[config.mk]
export PLATFORM = ihp-sg13g2
export DESIGN_NAME = wfifo_level
export DESIGN_NICKNAME = d
export VERILOG_FILES = /design/src/rtl/wfifo_level.sv
export SDC_FILE = /design/constraint.sdc
export NUM_CORES = 1
export LEC_CHECK = 0
export BUFFER_PORTS_ARGS = -buffer_cell sg13g2_buf_2
export CAP_MARGIN = 20
export CORE_AREA = 18 18 81 84
export DETAILED_ROUTE_END_ITERATION = 10
export DIE_AREA = 0 0 99 102
export PLACE_DENSITY = 0.78
export SLEW_MARGIN = 20
export SYNTH_ARGS = -nofsm -noshare
export SYNTH_HDL_FRONTEND = slang
export SYNTH_SLANG_ARGS = --single-unit
[constraint.sdc]
create_clock -name wclk -period 3.1 [get_ports wclk]
set_clock_uncertainty 0.05 [all_clocks]
set_input_delay 0.465 -clock wclk [delete_from_list [all_inputs] [get_ports wclk]]
set_output_delay 0.465 -clock wclk [all_outputs]
set_load 0.05 [all_outputs]
[src/rtl/wfifo_level.sv]
// rtl/wfifo_level.sv - write-domain status tracker for the async FIFO
// Synchronizes the Gray read pointer into wclk, derives occupancy/almost-full, and tracks dropped writes.
module wfifo_level #(
  parameter int ADDR_WIDTH  = 3,
  parameter int SYNC_STAGES = 2,
  parameter int AF_LEVEL    = (1 << ADDR_WIDTH) - 2
) (
  input  logic                  wclk,
  input  logic                  rst_n,
  input  logic [ADDR_WIDTH:0]   rptr,
  input  logic [ADDR_WIDTH:0]   wptr,
  input  logic                  winc,
  input  logic                  full,
  input  logic                  ovf_clr,
  output logic [ADDR_WIDTH:0]   rptr_sync,
  output logic [ADDR_WIDTH:0]   wlevel,
  output logic                  almost_full,
  output logic                  overflow,
  output logic [7:0]            drop_cnt
);

  localparam int PW = ADDR_WIDTH + 1;

  logic [SYNC_STAGES-1:0][PW-1:0] sync_q;
  logic [PW-1:0]                  rbin_s;
  logic [PW-1:0]                  wbin;
  logic [PW-1:0]                  diff;
  logic                           af_hit;
  logic                           drop;

  function automatic logic [PW-1:0] gray2bin(input logic [PW-1:0] g);
    logic [PW-1:0] b;
    b = '0;
    b[PW-1] = g[PW-1];
    for (int i = PW - 2; i >= 0; i--) begin
      b[i] = b[i+1] ^ g[i];
    end
    return b;
  endfunction

  // Plain flop chain: each Gray bit is sampled independently, only one bit changes at a time.
  always_ff @(posedge wclk or negedge rst_n) begin
    if (!rst_n) begin
      sync_q <= '0;
    end else begin
      sync_q <= {sync_q[SYNC_STAGES-2:0], rptr};
    end
  end

  assign rptr_sync = sync_q[SYNC_STAGES-1];
  assign rbin_s    = gray2bin(rptr_sync);
  assign wbin      = gray2bin(wptr);
  assign diff      = wbin - rbin_s;
  assign af_hit    = {{(32 - PW){1'b0}}, diff} >= AF_LEVEL;
  assign drop      = winc & full;

  always_ff @(posedge wclk or negedge rst_n) begin
    if (!rst_n) begin
      wlevel      <= '0;
      almost_full <= 1'b0;
    end else begin
      wlevel      <= diff;
      almost_full <= af_hit;
    end
  end

  // A drop coinciding with a clear wins, so no rejected write goes unrecorded.
  always_ff @(posedge wclk or negedge rst_n) begin
    if (!rst_n) begin
      overflow <= 1'b0;
      drop_cnt <= 8'd0;
    end else begin
      overflow <= drop | (overflow & ~ovf_clr);
      if (ovf_clr) begin
        drop_cnt <= {7'd0, drop};
      end else if (drop && drop_cnt != 8'hFF) begin
        drop_cnt <= drop_cnt + 8'd1;
      end
    end
  end

endmodule
==> results of run 1 <==
final cells by class:
class / count / area share [%]
Clock buffer: 5 / 1.900
Clock inverter: 2 / 0.4559
Inverter: 5 / 1.140
Multi-Input combinational cell: 87 / 38.75
Sequential cell: 22 / 45.14
Timing Repair Buffer: 34 / 12.61
worst paths after layout:
path,startpoint,end,slack (ns),cells after the start
worst max-delay path,wptr[3],almost_full,1.44,7
worst min-delay path,sync_q[2],rptr_sync[2],0.15,0
worst max register to register,rptr_sync[2],almost_full,1.55,6
worst min register to register,sync_q[2],rptr_sync[2],0.15,0
max in group asynchronous,rst_n,drop_cnt[1],2.26,2
min in group asynchronous,rst_n,drop_cnt[5],0.45,1
flip-flops by register name, summed over array words and instances (netlist names):
name         cells
drop_cnt         8
rptr_sync        4
wlevel           4
sync_q           4
almost_full      1
overflow         1
critical path: cells and delay by family:
family | cells | cell delay, ns
buf+inv | 1 | 0.09
xor+xnor | 1 | 0.28
compound gates | 1 | 0.16
simple gates | 4 | 0.70
cell usage in the layout (no fill, tap or decap):
cell      instances
nor4_2            1
a221oi_1          6
mux2_1            1
xnor2_1           9
a22oi_1           3
nor3_1            4
buf_2            35
and4_1            2
and3_1            1
xor2_1            5
nor2b_1           4
nor2_1           12
nand3_1           5
o21ai_1           3
nand4_1           3
nor4_1            4
or3_1             1
buf_1             4
nand2b_1          6
nand2_1           9
inv_1             7
and2_1            3
a21oi_1           3
nand3b_1          2
dfrbpq_1         22
report_power, final:
| group | internal [W] | switching [W] |
|---|---|---|
| logic | 0.0000394 | 0.0000832 |
| clock network | 0.0000343 | 0.0000621 |
| registers | 0.000408 | 0.00000567 |
| total | 0.000481 | 0.000151 |
cells by family after synthesis:
logic type | synth area share (%)
AND/OR/NAND/NOR | 25.35
flip-flops | 51.57
AO/OA/AOI/OAI | 8.328
XOR/XNOR | 9.723
buffers and inverters | 4.167
multiplexers | 0.8681
per-stage QoR:
step / utilization (%) / cell area [um2] / worst slack (ns) / std cells
floorplan: - / 2090 / 1.535 / 120
global placement: 58.14 / 2332 / 1.347 / 148
detailed placement: 58.14 / 2332 / 1.268 / 148
CTS: 59.55 / 2388 / 1.489 / 155
global route: 59.55 / 2388 / 1.375 / 155
finish: 59.55 / 2388 / 1.441 / 155
metal layers:
metal / GRT usage [%] / part of all wire (%)
Metal4: 0 / 3.1
Metal2: 14.48 / 56
Metal3: 7.729 / 40
Metal5: 0 / 0.33
==> results.yml, run 1 <==
clock_network:
  cts_hold_buf: 0
  cts.sinks: 22
  cts_setup_buffers: 0
  cts.repair.resized: 0
  htreeDepth: 2
  cts_tree: "built"
  clk_latency_ns: 0.20
  clock_path_buffers: 2
  cts.clk_slew.worst_paths_ns: 0.07
  cts_inserted_buffers: 5
  root_buffer: "buf_2"
finish:
  seq_area_um2: 1078
  diodes: 0
  nets: 168
  fill_cells: 226
  drive_gt1_share_pct: 23.23
  multi_input_area_um2: 925.3
  syn_to_final_growth_pct: 14.24
routing:
  drc: 0
  vias: 972
  wl_metal4_um: 111
  ant_nets: 0
  vias_per_cell: 6.271
  dr.pass1.iters: 4
  drt_iter0_markers: 72
  wirelength_metal2_mm: 2.052
  wl_metal3_mm: 1.460
  drt_wl_total_mm: 3.636
  wire_per_inst_um: 23.46
timing:
  tightest_slew_ns: 0.3088
  clock.fmax_mhz: 602.8
  final.setup.tns_ns: 0
  grt_setup_unrepaired: "no"
  finalSetupViolations: 0
  slew_headroom_pct: 87.68
  slew_viol_final: 0
  hold_viol: 0
  holdWs_ns: 0.1489
  drv_fanout: 0
  period_minus_slack_ns: 1.659
  fin_crit_sh_pct: 53.52
setup_path:
  cp.required_ns: 3.13
  critPathKind: "input pin to flop"
  cp_slowest_cell: "xnor2_1"
  cp-start-kind: "input pin"
  cpPeakStageDelay_ns: 0.28
  crit_arrival_ns: 1.69
  cp-end-kind: "flop"
  path_max_fanout: 7
  cp_cell_sequence: "buf_2 > xnor2_1 > nor2_1 > nor3_1 > a221oi_1 > nor4_1 > nand4_1"
logic_synthesis:
  netlist_top_cells_area: "dfrbpq_1 52%, xnor2_1 6.3%, a221oi_1 4.2%"
  synth_area_um2: 2090
  ys_seq_elements: 22
  synth_top_flop_cell: "dfrbpq_1"
  postSynthNetCount: 133
  synth.avg_cell_area_um2: 17.42
  synthTopCellsByCount: "22 x dfrbpq_1, 12 x nor2_1, 9 x nand2_1, 9 x xnor2_1"
  synth-seq-area-share_pct: 51.57
  yosys.area.top_type: "dfrbpq_1"
  yosysMostFrequentCell: "dfrbpq_1"
  synth_cells: 120
  synthDistinctLibCells: 25
  synth_top_area_share_pct: 51.57
  yosys_warnings: 1
placed_design:
  dpl.hpwl_mm: 2.901
  place_congestion: 0.5006
  port_buffers: 30
pwr:
  p_leak_nw: 110.6
  total_power_w: 0.0006324
  ir_worst_vdd_uv: 2113
  p_per_area_nw_per_um2: 264.9
floorplanning:
  core_um2: 4010
  die_h_um: 102
  die-area_um2: 10100
  tap-cell-count: 0
  ios: 31
  initial_utilization_pct: 52.13
  rows: 17
  die_x_um: 99
outcome:
  status: "finished clean"
grt:
  grt_pass1_wl_mm: 5.868
  antenna_found_initial: 0
  grt_use_total_pct: 5.382
  grt.overflow.total: 0
  grt_pass1_vias: 935
  grt_max_degree: 9
job:
  cap_violations: 0
min_path:
  hp-class: "flop to flop"
No activity file was read; power rests on OpenSTA's default activity.
==> run 2: changes to the inputs <==
- CORE_AREA: 18 18 81 84 -> default
- CORE_UTILIZATION: default -> 53
- DIE_AREA: 0 0 99 102 -> default
- PLACE_DENSITY: 0.78 -> 0.77
- clock period: 3.1 -> 1.6 ns (I/O delays scaled with it)
==> results.yml, run 2 (same netlist as run 1, synthesis figures left out) <==
grt:
  antenna_found_initial: 0
  grt.overflow.total: 0
  grt_use_total_pct: 5.539
  grt_max_degree: 9
  grt_pass1_wl_mm: 5.695
  grt_pass1_vias: 931
setup_path:
  cp-start-kind: "flop"
  cp_top_family: "simple AND/OR/NAND/NOR gates"
  cp_slowest_cell: "dfrbpq_1"
  cp.required_ns: 1.62
  startpoint: "rptr_sync[2]"
  cp_cell_sequence: "xnor2_1 > xnor2_1 > buf_1 > nand2_1 > a221oi_1 > nor4_1 > nand4_1"
  cp_common_cell: "xnor2_1"
  path_max_fanout: 6
  rrSetupSlack_ns: 0.17
  crit_arrival_ns: 1.45
  worst-path-buf-inv: 1
  r2r-start: "rptr_sync[2]"
  cpPeakStageDelay_ns: 0.26
  critPathKind: "flop to flop"
  cp-end-kind: "flop"
finish:
  largest_reg_flops: 8
  fill_cells: 191
  mostFrequentLayoutCell: "buf_2"
  diodes: 0
  multi_input_area_um2: 925.3
  seq_area_um2: 1078
  nets: 171
  syn_to_final_growth_pct: 15.28
  fin_util_pct: 63.85
  layout_common_cells: "35 x buf_2, 22 x dfrbpq_1, 12 x nor2_1"
  largest_register: "drop_cnt"
  drive_gt1_share_pct: 22.78
clock_network:
  clk_latency_ns: 0.20
  cts.clk_slew.worst_paths_ns: 0.07
  root_buffer: "buf_2"
  cts.sinks: 22
  htreeDepth: 2
  cts.repair.resized: 0
  clock_path_buffers: 2
  cts_hold_buf: 0
  cts_inserted_buffers: 5
  cts_tree: "built"
  cts_setup_buffers: 0
pwr:
  p_sw_w: 0.0002884
  p_leak_nw: 97.07
  internal-power_w: 0.0009354
  ir_worst_vdd_uv: 3285
  p_clk_share_pct: 14.6
  pwr-share-comb_pct: 19.8
  total_power_w: 0.001224
  swShare_pct: 23.56
  pwr-share-seq_pct: 65.6
  p_per_area_nw_per_um2: 507.9
placed_design:
  dp_slack_ns: 0.02262
  dpl.hpwl_mm: 2.868
  port_buffers: 30
  place_congestion: 0.4772
timing:
  finalSetupViolations: 0
  clock.fmax_mhz: 699.1
  drv_fanout: 0
  hold_viol: 0
  setup_slack_ns: 0.1696
  slew_viol_final: 0
  final.setup.tns_ns: 0
  period_minus_slack_ns: 1.430
  tightest_slew_ns: 0.2908
  grt_setup_unrepaired: "no"
  slew_headroom_pct: 88.40
  fin_crit_sh_pct: 89.40
job:
  cap_violations: 0
floorplanning:
  rows: 16
  ios: 31
  tap-cell-count: 0
  die-area_um2: 9565
  core_um2: 3774
  die_x_um: 97.80
  initial_utilization_pct: 55.38
  die_h_um: 97.80
routing:
  drt_iter0_markers: 105
  wirelength_metal2_mm: 1.988
  drc: 0
  wire_per_inst_um: 22.70
  vias_per_cell: 6.108
  ant_nets: 0
  drt_wl_total_mm: 3.587
  vias: 965
  dr.pass1.iters: 4
  wl_metal3_mm: 1.413
  wl_metal4_um: 185
min_path:
  hold_start: "rptr[3]"
  hp-class: "input pin to flop"
outcome:
  status: "finished clean"
## run 2: changes by cell type in the layout (fill, tap and decap cells not counted), sizes merged
cell  previous run  this run
buf             39        42
## run 2: stage by stage
step / hold WS [ns] / std cells / area [um2]
4_1_cts: 0.07221 / 158 / 2410
2_1_floorplan: 0.1336 / 120 / 2090
3_3_place_gp: 0.1343 / 151 / 2353
6_report: 0.08061 / 158 / 2410
3_5_place_dp: 0.1361 / 151 / 2353
5_1_grt: 0.04969 / 158 / 2410
## run 2: path summary, 6_finish.rpt
check                               endpoint  cells past startpoint
worst max-delay path             almost_full                      7
worst min-delay path               sync_q[3]                      1
worst max register to register   almost_full                      7
worst min register to register  rptr_sync[2]                      0
max in group asynchronous       rptr_sync[1]                      2
min in group asynchronous        drop_cnt[6]                      1
## run 2: final cells by class
type,count,area share [%]
Clock inverter,2,0.4518
Sequential cell,22,44.73
Clock buffer,5,1.883
Timing Repair Buffer,37,13.40
Multi-Input combinational cell,87,38.40
Inverter,5,1.130
## run 2: power by group through the flow
stage / clock network, W / logic, W / registers [W]
4_1_cts: 0.000185 / 0.000242 / 0.000803
3_3_place_gp: 0 / 0.000236 / 0.000814
3_5_place_dp: 0 / 0.000240 / 0.000816
2_1_floorplan: 0 / 0.0000980 / 0.000883
5_1_grt: 0.000208 / 0.000259 / 0.000805
6_report: 0.000179 / 0.000242 / 0.000803
## run 2: metal layers
layer	track usage (%)	share of wire [%]	vias to the layer above
Metal1	-	-	509
Metal2	15.66	55	416
Metal3	7.307	39	40
Metal4	0.3667	5.2	0
Metal5	0	0	-
==> run 3: changes to the inputs <==
- ABC_AREA: default -> 1
- CORE_AREA: default -> 18 18 81 84
- CORE_UTILIZATION: 53 -> default
- DIE_AREA: default -> 0 0 99 102
- PLACE_DENSITY: 0.77 -> 0.71
==> results.yml, run 3 <==
finish:
  largest_register: "drop_cnt"
  syn_to_final_growth_pct: 17.15
  layout_common_cells: "35 x buf_2, 22 x dfrbpq_1, 17 x inv_1"
  multi_input_area_um2: 642.3
  diodes: 0
  fill_cells: 232
  seq_area_um2: 1078
  largest_reg_flops: 8
  stdcell_count: 144
  drive_gt1_share_pct: 33.33
  nets: 157
  mostFrequentLayoutCell: "buf_2"
  design_area_um2: 2145
routing:
  ant_nets: 0
  drt_iter0_markers: 45
  drc: 0
  dr.pass1.iters: 4
  wire_per_inst_um: 20.47
  vias_per_cell: 5.049
  vias: 727
  drt_wl_total_mm: 2.947
logic_synthesis:
  ys_seq_elements: 22
  yosysMostFrequentCell: "dfrbpq_1"
  synth_top_flop_cell: "dfrbpq_1"
  synth_cells: 109
  synth_area_um2: 1831
  synth-seq-area-share_pct: 58.87
  synth_top_area_share_pct: 58.87
  netlist_top_cells_area: "dfrbpq_1 59%, nand2_2 7.1%, nand3_1 5.0%"
  yosys_warnings: 1
  synthTopCellsByCount: "22 x dfrbpq_1, 15 x inv_1, 12 x nand2_2"
  synth.avg_cell_area_um2: 16.80
  yosys.area.top_type: "dfrbpq_1"
  postSynthNetCount: 122
  synthDistinctLibCells: 16
timing:
  fin_crit_sh_pct: 76.84
  drv_fanout: 0
  tightest_slew_ns: 0.2042
  slew_headroom_pct: 91.85
  hold_viol: 0
  final.setup.tns_ns: 0
  grt_setup_unrepaired: "no"
  clock.fmax_mhz: 813.4
  finalSetupViolations: 0
  slew_viol_final: 0
  period_minus_slack_ns: 1.229
grt:
  grt_max_degree: 9
  grt_use_total_pct: 4.526
  grt.overflow.total: 0
  antenna_found_initial: 0
  grt_pass1_vias: 745
  grt_pass1_wl_mm: 4.644
setup_path:
  critPathKind: "flop to flop"
  cp_slowest_cell: "dfrbpq_1"
  crit_arrival_ns: 1.26
  cpPeakStageDelay_ns: 0.23
  path_max_fanout: 4
  r2r-end: "almost_full"
  crit_end: "almost_full"
  r2r_cells: 11
  cp_top_family: "simple AND/OR/NAND/NOR gates"
  worst-path-buf-inv: 1
  startpoint: "rptr_sync[3]"
  cp_cell_sequence: "inv_1 > nand2_1 > nand3_1 > nand2_2 > nand2b_1 > nand2_2 > nand2_2 > nand2_2 > nand3_1 > nand3_1 > nand3_1"
  cp-end-kind: "flop"
  cp_num_cells: 11
  r2r-start: "rptr_sync[3]"
  cp-start-kind: "flop"
  rrSetupSlack_ns: 0.37
  cp.required_ns: 1.63
pwr:
  p_clk_share_pct: 15.4
  p_leak_nw: 127.3
  pwr-share-comb_pct: 18.2
  internal-power_w: 0.0009266
  p_per_area_nw_per_um2: 562.6
  pwr-share-seq_pct: 66.4
  swShare_pct: 23.20
  ir_worst_vdd_uv: 2881
  p_sw_w: 0.0002799
floorplanning:
  tap-cell-count: 0
  rows: 17
  die-area_um2: 10100
  die_x_um: 99
  core_um2: 4010
  die_h_um: 102
  initial_utilization_pct: 45.66
  ios: 31
clock_network:
  clock_path_buffers: 2
  cts_tree: "built"
  cts_setup_buffers: 0
  root_buffer: "buf_2"
  cts.repair.resized: 0
  cts.sinks: 22
  clk_latency_ns: 0.21
  htreeDepth: 2
  cts_inserted_buffers: 5
  cts.clk_slew.worst_paths_ns: 0.07
  cts_hold_buf: 0
placed_design:
  place_congestion: 0.4943
  port_buffers: 30
  placed_cell_area_um2: 2088
  place_inst: 137
  dpl.hpwl_mm: 2.321
job:
  cap_violations: 0
min_path:
  hp-class: "input pin to flop"
outcome:
  status: "finished clean"
==> run 3: changes by cell type in the layout (fill, tap and decap cells not counted), moves of 3 or more <==
cell / delta
inv_1: +10
nor4_1: -4
o21ai_1: +3
nand3_1: +5
nor2b_1: -3
a22oi_1: -3
nand2_2: +12
buf_1: -5
xor2_1: -3
xnor2_1: -5
nand4_1: -3
a221oi_1: -6
==> run 3: layout make-up <==
type / count / share of cell area [%]
Clock buffer: 5 / 2.115
Clock inverter: 2 / 0.5076
Inverter: 15 / 3.807
Multi-Input combinational cell: 68 / 29.95
Sequential cell: 22 / 50.25
Timing Repair Buffer: 32 / 13.37
==> run 3: per-stage QoR <==
step            power, W  hold slack (ns)  util, %  worst slack [ns]
2_1_floorplan  0.0009674           0.1336        -            0.3433
3_3_place_gp    0.001030           0.1342    52.08            0.3811
3_5_place_dp    0.001036           0.1342    52.08            0.3064
4_1_cts         0.001219          0.05591    53.48            0.3888
5_1_grt         0.001260          0.02383    53.48            0.2386
6_report        0.001207          0.06750    53.48            0.3705
==> run 3: how the worst min path moves through the flow <==
stage / from / end / cells past startpoint
2_1_floorplan: sync_q[0] / rptr_sync[0] / 0
3_3_place_gp: sync_q[2] / rptr_sync[2] / 0
3_5_place_dp: sync_q[2] / rptr_sync[2] / 0
4_1_cts: rptr[1] / sync_q[1] / 1
5_1_grt: rptr[1] / sync_q[1] / 1
6_report: rptr[1] / sync_q[1] / 1
==> run 3: power by group through the flow <==
stage	logic (W)	clock network [W]	registers, W
after floorplan	0.0000829	0	0.000884
after global placement	0.000215	0	0.000814
after detailed placement	0.000221	0	0.000815
after CTS	0.000222	0.000196	0.000801
after global routing	0.000237	0.000221	0.000801
final	0.000219	0.000186	0.000802
==> run 3: kinds of logic after synthesis <==
logic type	synth area share (%)
flops	58.87
xor+xnor	4.757
buf+inv	6.046
compound gates	4.460
simple gates	25.87
==> run 3: worst register-to-register path, stage by stage (launching register included) <==
cell and delay, ns:
dfrbpq_1 0.23, inv_1 0.05, nand2_1 0.05, nand3_1 0.12, nand2_2 0.08, nand2b_1 0.08, nand2_2 0.05, nand2_2 0.06
nand2_2 0.04, nand3_1 0.13, nand3_1 0.08, nand3_1 0.08
==> run 3: routing by layer <==
layer	track usage, %	wire [um]	vias to the layer above
Metal1	-	-	421
Metal2	12.36	1764	290
Metal3	6.243	1088	16
Metal4	0.1410	94	0
Metal5	0	0	-
